==> config.mk <==
export PLATFORM = ihp-sg13g2
export DESIGN_NAME = fb_fetch_ctrl
export DESIGN_NICKNAME = d
export VERILOG_FILES = /design/src/rtl/fb_fetch_ctrl.sv
export SDC_FILE = /design/constraint.sdc
export NUM_CORES = 1
export LEC_CHECK = 0
export BUFFER_PORTS_ARGS = -buffer_cell sg13g2_buf_2
export CAP_MARGIN = 20
export CORE_ASPECT_RATIO = 0.7
export CORE_MARGIN = 25
export CORE_UTILIZATION = 25
export DETAILED_ROUTE_END_ITERATION = 8
export PLACE_DENSITY = 0.45
export SYNTH_ARGS = -nofsm -noshare
export SYNTH_HDL_FRONTEND = slang
export SYNTH_SLANG_ARGS = --single-unit
==> constraint.sdc <==
create_clock -name clk -period 3.17 [get_ports clk]
set_clock_uncertainty 0.2 [all_clocks]
set_input_delay 0.317 -clock clk [delete_from_list [all_inputs] [get_ports clk]]
set_output_delay 0.317 -clock clk [all_outputs]
set_load 0.03 [all_outputs]
==> src/rtl/fb_fetch_ctrl.sv <==
// Framebuffer fetch controller: paces RP2040 next-pixel strobes after a frame-pointer
// reset, buffers returned gray nibbles in a small FIFO and serves one pixel per pix_req.
module fb_fetch_ctrl #(
    parameter int unsigned FIFO_DEPTH   = 4,
    parameter int unsigned STROBE_HIGH  = 2,
    parameter int unsigned STROBE_LOW   = 2,
    parameter int unsigned RST_CYCLES   = 4,
    parameter int unsigned FRAME_PIXELS = 76800
) (
    input  logic                        clk,
    input  logic                        rst_n,
    input  logic                        enable,
    input  logic                        frame_start,
    input  logic                        pix_req,
    input  logic [3:0]                  frame_pixel_in,
    output logic                        frame_next_pixel_out,
    output logic                        frame_reset_out,
    output logic [3:0]                  gray_out,
    output logic [$clog2(FIFO_DEPTH):0] fifo_level,
    output logic                        underflow
);

    localparam int unsigned PTR_W  = $clog2(FIFO_DEPTH);
    localparam int unsigned LVL_W  = PTR_W + 1;
    localparam int unsigned CNT_W  = $clog2(FRAME_PIXELS + 1);
    localparam int unsigned PH_MAX = (RST_CYCLES > STROBE_HIGH)
                                     ? ((RST_CYCLES > STROBE_LOW) ? RST_CYCLES : STROBE_LOW)
                                     : ((STROBE_HIGH > STROBE_LOW) ? STROBE_HIGH : STROBE_LOW);
    localparam int unsigned PH_W   = $clog2(PH_MAX + 1);

    typedef enum logic [2:0] {
        S_IDLE      = 3'd0,
        S_RST_PULSE = 3'd1,
        S_WAIT      = 3'd2,
        S_STROBE_HI = 3'd3,
        S_STROBE_LO = 3'd4
    } state_e;

    state_e             state_q, state_d;
    logic [PH_W-1:0]    phase_q, phase_d;
    logic [CNT_W-1:0]   cnt_q, cnt_d;
    logic               strobe_q, strobe_d;
    logic               rst_out_q, rst_out_d;

    logic [3:0]         mem_q [FIFO_DEPTH];
    logic [3:0]         mem_d [FIFO_DEPTH];
    logic [PTR_W-1:0]   wr_ptr_q, wr_ptr_d;
    logic [PTR_W-1:0]   rd_ptr_q, rd_ptr_d;
    logic [LVL_W-1:0]   level_q, level_d;
    logic [3:0]         gray_q, gray_d;
    logic               under_q, under_d;

    logic               push_c;
    logic               pop_c;

    // Sample lands on the last STROBE_LO cycle unless a frame restart aborts it.
    assign push_c = (state_q == S_STROBE_LO) && (phase_q == PH_W'(STROBE_LOW - 1)) && !frame_start;
    assign pop_c  = pix_req && !frame_start && (level_q != '0);

    always_comb begin : fifo_next
        mem_d    = mem_q;
        wr_ptr_d = wr_ptr_q;
        rd_ptr_d = rd_ptr_q;
        level_d  = level_q;
        gray_d   = gray_q;
        under_d  = under_q;
        if (frame_start) begin
            wr_ptr_d = '0;
            rd_ptr_d = '0;
            level_d  = '0;
            under_d  = 1'b0;
        end else begin
            if (push_c) begin
                mem_d[wr_ptr_q] = frame_pixel_in;
                wr_ptr_d        = wr_ptr_q + PTR_W'(1);
            end
            // An empty FIFO reports underflow even if a push lands this same cycle.
            if (pix_req) begin
                if (level_q != '0) begin
                    gray_d   = mem_q[rd_ptr_q];
                    rd_ptr_d = rd_ptr_q + PTR_W'(1);
                end else begin
                    gray_d  = 4'h0;
                    under_d = 1'b1;
                end
            end
            level_d = level_q + LVL_W'(push_c) - LVL_W'(pop_c);
        end
    end

    always_comb begin : fsm_next
        state_d   = state_q;
        phase_d   = phase_q;
        cnt_d     = cnt_q;
        strobe_d  = 1'b0;
        rst_out_d = 1'b0;
        case (state_q)
            S_IDLE: begin
                state_d = S_IDLE;
            end
            S_RST_PULSE: begin
                if (phase_q == PH_W'(RST_CYCLES - 1)) begin
                    state_d = S_WAIT;
                    phase_d = '0;
                end else begin
                    phase_d = phase_q + PH_W'(1);
                end
            end
            S_WAIT: begin
                if (cnt_q >= CNT_W'(FRAME_PIXELS)) begin
                    state_d = S_IDLE;
                end else if (enable && (level_q < LVL_W'(FIFO_DEPTH))) begin
                    state_d = S_STROBE_HI;
                    phase_d = '0;
                end
            end
            S_STROBE_HI: begin
                if (phase_q == PH_W'(STROBE_HIGH - 1)) begin
                    state_d = S_STROBE_LO;
                    phase_d = '0;
                end else begin
                    phase_d = phase_q + PH_W'(1);
                end
            end
            S_STROBE_LO: begin
                if (phase_q == PH_W'(STROBE_LOW - 1)) begin
                    cnt_d   = cnt_q + CNT_W'(1);
                    phase_d = '0;
                    // Back-to-back fetch judged on the post-push level and count.
                    if (enable && (level_d < LVL_W'(FIFO_DEPTH)) && (cnt_d < CNT_W'(FRAME_PIXELS))) begin
                        state_d = S_STROBE_HI;
                    end else begin
                        state_d = S_WAIT;
                    end
                end else begin
                    phase_d = phase_q + PH_W'(1);
                end
            end
            default: begin
                state_d = S_IDLE;
                phase_d = '0;
            end
        endcase
        if (frame_start) begin
            state_d = S_RST_PULSE;
            phase_d = '0;
            cnt_d   = '0;
        end
        strobe_d  = (state_d == S_STROBE_HI);
        rst_out_d = (state_d == S_RST_PULSE);
    end

    always_ff @(posedge clk or negedge rst_n) begin : regs
        if (!rst_n) begin
            state_q   <= S_IDLE;
            phase_q   <= '0;
            cnt_q     <= '0;
            strobe_q  <= 1'b0;
            rst_out_q <= 1'b0;
            mem_q     <= '{default: '0};
            wr_ptr_q  <= '0;
            rd_ptr_q  <= '0;
            level_q   <= '0;
            gray_q    <= 4'h0;
            under_q   <= 1'b0;
        end else begin
            state_q   <= state_d;
            phase_q   <= phase_d;
            cnt_q     <= cnt_d;
            strobe_q  <= strobe_d;
            rst_out_q <= rst_out_d;
            mem_q     <= mem_d;
            wr_ptr_q  <= wr_ptr_d;
            rd_ptr_q  <= rd_ptr_d;
            level_q   <= level_d;
            gray_q    <= gray_d;
            under_q   <= under_d;
        end
    end

    assign frame_next_pixel_out = strobe_q;
    assign frame_reset_out      = rst_out_q;
    assign gray_out             = gray_q;
    assign fifo_level           = level_q;
    assign underflow            = under_q;

endmodule
==> flow_summary.toml <==
[outcome]
status = "complete, no violations"

[sta]
finalSetupViolations = 0
tightestPinTransition_ns = 0.324
drv_fanout = 0
rsz0062_at_grt = "no"
max_freq_mhz = 534
finalSetupTns_ns = 0
hold_violations = 0
slew_headroom_pct = 87.1
min_period_ns = 1.87
slew_violations = 0
fin_crit_sh_pct = 59.1

[synth]
ys_ff_latch = 53
yosysWarnings = 1
yosysTopAreaCellShare_pct = 52.7
synth.largest_area_cell = "dfrbpq_1"
synth_cells = 261
synth_flop_cell = "dfrbpq_1"
synth_fp_nets = 270
yosys-top-cells-area = "dfrbpq_1, mux2_1, nor2_1"
syn_avg_cell_area_um2 = 18.9
netlist_area_mm2 = 0.00493
synth-seq-area-share_pct = 52.7
ys_types = 32

[setup_path]
crit_top_cell = "buf_1"
crit_arrival_ns = 1.73
crit_fanout = 8
slowest_delay_ns = 0.29
required_ns = 3.03
crit_chain = "nor2b_2, nand4_1, buf_1, buf_1, nor4_2, mux2_1"
endpoint_kind = "register"
slowest_stage = "nand4_1"
path_class = "register to register"
critPathLaunchType = "register"

[layout]
area_growth_pct = 8.32
final_cell_mix = "dfrbpq_1, nor2_1, buf_1"
final_common_cell = "dfrbpq_1"
diodes = 0
nets = 309
drive_gt1_share_pct = 10.6

[grt]
grt_use_metal2_pct = 7.40
antenna_found_initial = 0
grt_overflow = 0
busiest_layer = "Metal2"
grt_util_metal3_pct = 6.27
grt_pass1_vias = 2160
grt_max_degree = 9
grt_pass1_wl_mm = 13.9
gr-usage-all-layers_pct = 3.39
gr-usage-metal4_pct = 0

[power_and_ir_drop]
swShare_pct = 19.6
clockPowerShare_pct = 24.1
p_int_w = 0.00126
pwr-share-seq_pct = 63.1
power_w = 0.00157
power.density_mw_per_mm2 = 293
power_switching_w = 0.000307
irDropWorstVdd_v = 0.00193
comb_power_share_pct = 12.7
power.leakage_nw = 867

[detailed_routing]
firstDrtPassIters = 4
wire_per_inst_um = 29.1
num_vias = 1927
routed_wl_mm = 8.77
vias_per_cell = 6.40
drc_errors = 0
drt_iter0_markers = 118
route.antenna.remaining_nets = 0

[floorplanning]
start_util_pct = 26.0
n_tap_cell = 0
num_rows = 30
io-pin-count = 19
die_area_mm2 = 0.0365
die_w_um = 218
die_h_um = 167
core_area_mm2 = 0.0189

[place]
io_buffers = 18
routabilityCongestion = 0.462
dp_hpwl_mm = 6.56

[clock_tree]
clk_pin_slew_ns = 0.03
clock_latency_ns = 0.18
numClockSinks = 53
clockBufferDepth = 2
postCtsHoldBufs = 0
cts_tree = "built"
cts_setup_buffers = 0
post_cts_resized = 0
cts_made_buffers = 9
clockRootBuffer = "buf_8"
cts.htree.levels = 3

[min_path]
hp-class = "register to register"

[run]
maxCapViolations = 0
## per-stage QoR
step / hold WS (ns) / std cells / cell area [um2] / utilization, % / setup slack, ns
3_3_place_gp: 0.0772 / 289 / 5110 / 27.0 / 1.43
5_1_grt: 0.114 / 301 / 5340 / 28.2 / 1.16
6_report: 0.0884 / 301 / 5340 / 28.2 / 1.30
2_1_floorplan: 0.0881 / 261 / 4930 / - / 1.84
4_1_cts: 0.0888 / 301 / 5340 / 28.2 / 1.33
3_5_place_dp: 0.0744 / 289 / 5110 / 27.0 / 1.34
## final timing paths
kind                            slack, ns              startpoint  cells after the start                    end
worst max-delay path                 1.30  phase_q[0]$_DFFE_PN0P_                      6  mem_q[12]$_DFFE_PN0P_
worst min-delay path                 0.09   underflow$_DFFE_PN0P_                      2  underflow$_DFFE_PN0P_
worst max register to register       1.30  phase_q[0]$_DFFE_PN0P_                      6  mem_q[12]$_DFFE_PN0P_
worst min register to register       0.09   underflow$_DFFE_PN0P_                      2  underflow$_DFFE_PN0P_
max in group asynchronous            1.82                   rst_n                      4   mem_q[2]$_DFFE_PN0P_
min in group asynchronous            0.18                   rst_n                      1  cnt_q[16]$_DFFE_PN0P_
## power groups by stage
stage | clock network (W) | registers (W) | logic (W)
after global routing | 0.000419 | 0.000992 | 0.000223
final | 0.000378 | 0.000988 | 0.000199
after CTS | 0.000392 | 0.000988 | 0.000198
after floorplan | 0 | 0.00100 | 0.000137
after global placement | 0 | 0.000997 | 0.000198
after detailed placement | 0 | 0.000997 | 0.000196
## layout make-up
| cell class | count | area (um2) |
|---|---|---|
| Clock inverter | 3 | 16.3 |
| Sequential cell | 53 | 2600 |
| Inverter | 14 | 76.2 |
| Multi-Input combinational cell | 183 | 2120 |
| Fill cell | 1284 | 13600 |
| Timing Repair Buffer | 39 | 316 |
| Clock buffer | 9 | 212 |
## sequential cells by signal (all words and copies together) (netlist names), 2 cells and up
name,count
cnt_q,17
mem_q,16
gray_out,4
fifo_level,3
phase_q,3
state_q,3
rd_ptr_q,2
wr_ptr_q,2
## synth_stat cells, types with 2 or more instances
cell	number
and4_1	3
a22oi_1	5
buf_1	6
mux2_1	18
xor2_1	11
nand2_1	14
nand3b_1	3
dfrbpq_1	53
or3_1	3
nand4_1	7
xnor2_1	10
a221oi_1	4
nand3_1	10
nor4_1	3
nor3_1	4
or2_1	3
inv_1	14
mux4_1	4
nand2b_1	5
buf_4	3
a21oi_1	14
and3_1	2
o21ai_1	8
and2_1	8
nor2_1	33
a21o_1	3
nor4_2	3
buf_8	2
nor2b_1	2
## routing by layer
layer,routed length (um),vias to the layer above
Metal5,0,-
Metal4,79,0
Metal3,4470,15
Metal2,4220,873
Metal1,-,1039
## cell families (layout without fill, tap and decap cells)
family	after synthesis	after routing	share of synthesized area (%)
simple gates	106	106	20.1
compound gates	34	34	7.10
xor+xnor	21	21	6.18
buf+inv	25	65	4.27
mux	22	22	9.72
flops	53	53	52.7
## worst max-delay path, delay by kind of cell, from the launching register on
family	cells	cell delay, ns
AND/OR/NAND/NOR	3	0.72
buffers and inverters	2	0.35
flip-flops	1	0.25
multiplexers	1	0.23
(Power assumes the default switching activity.)
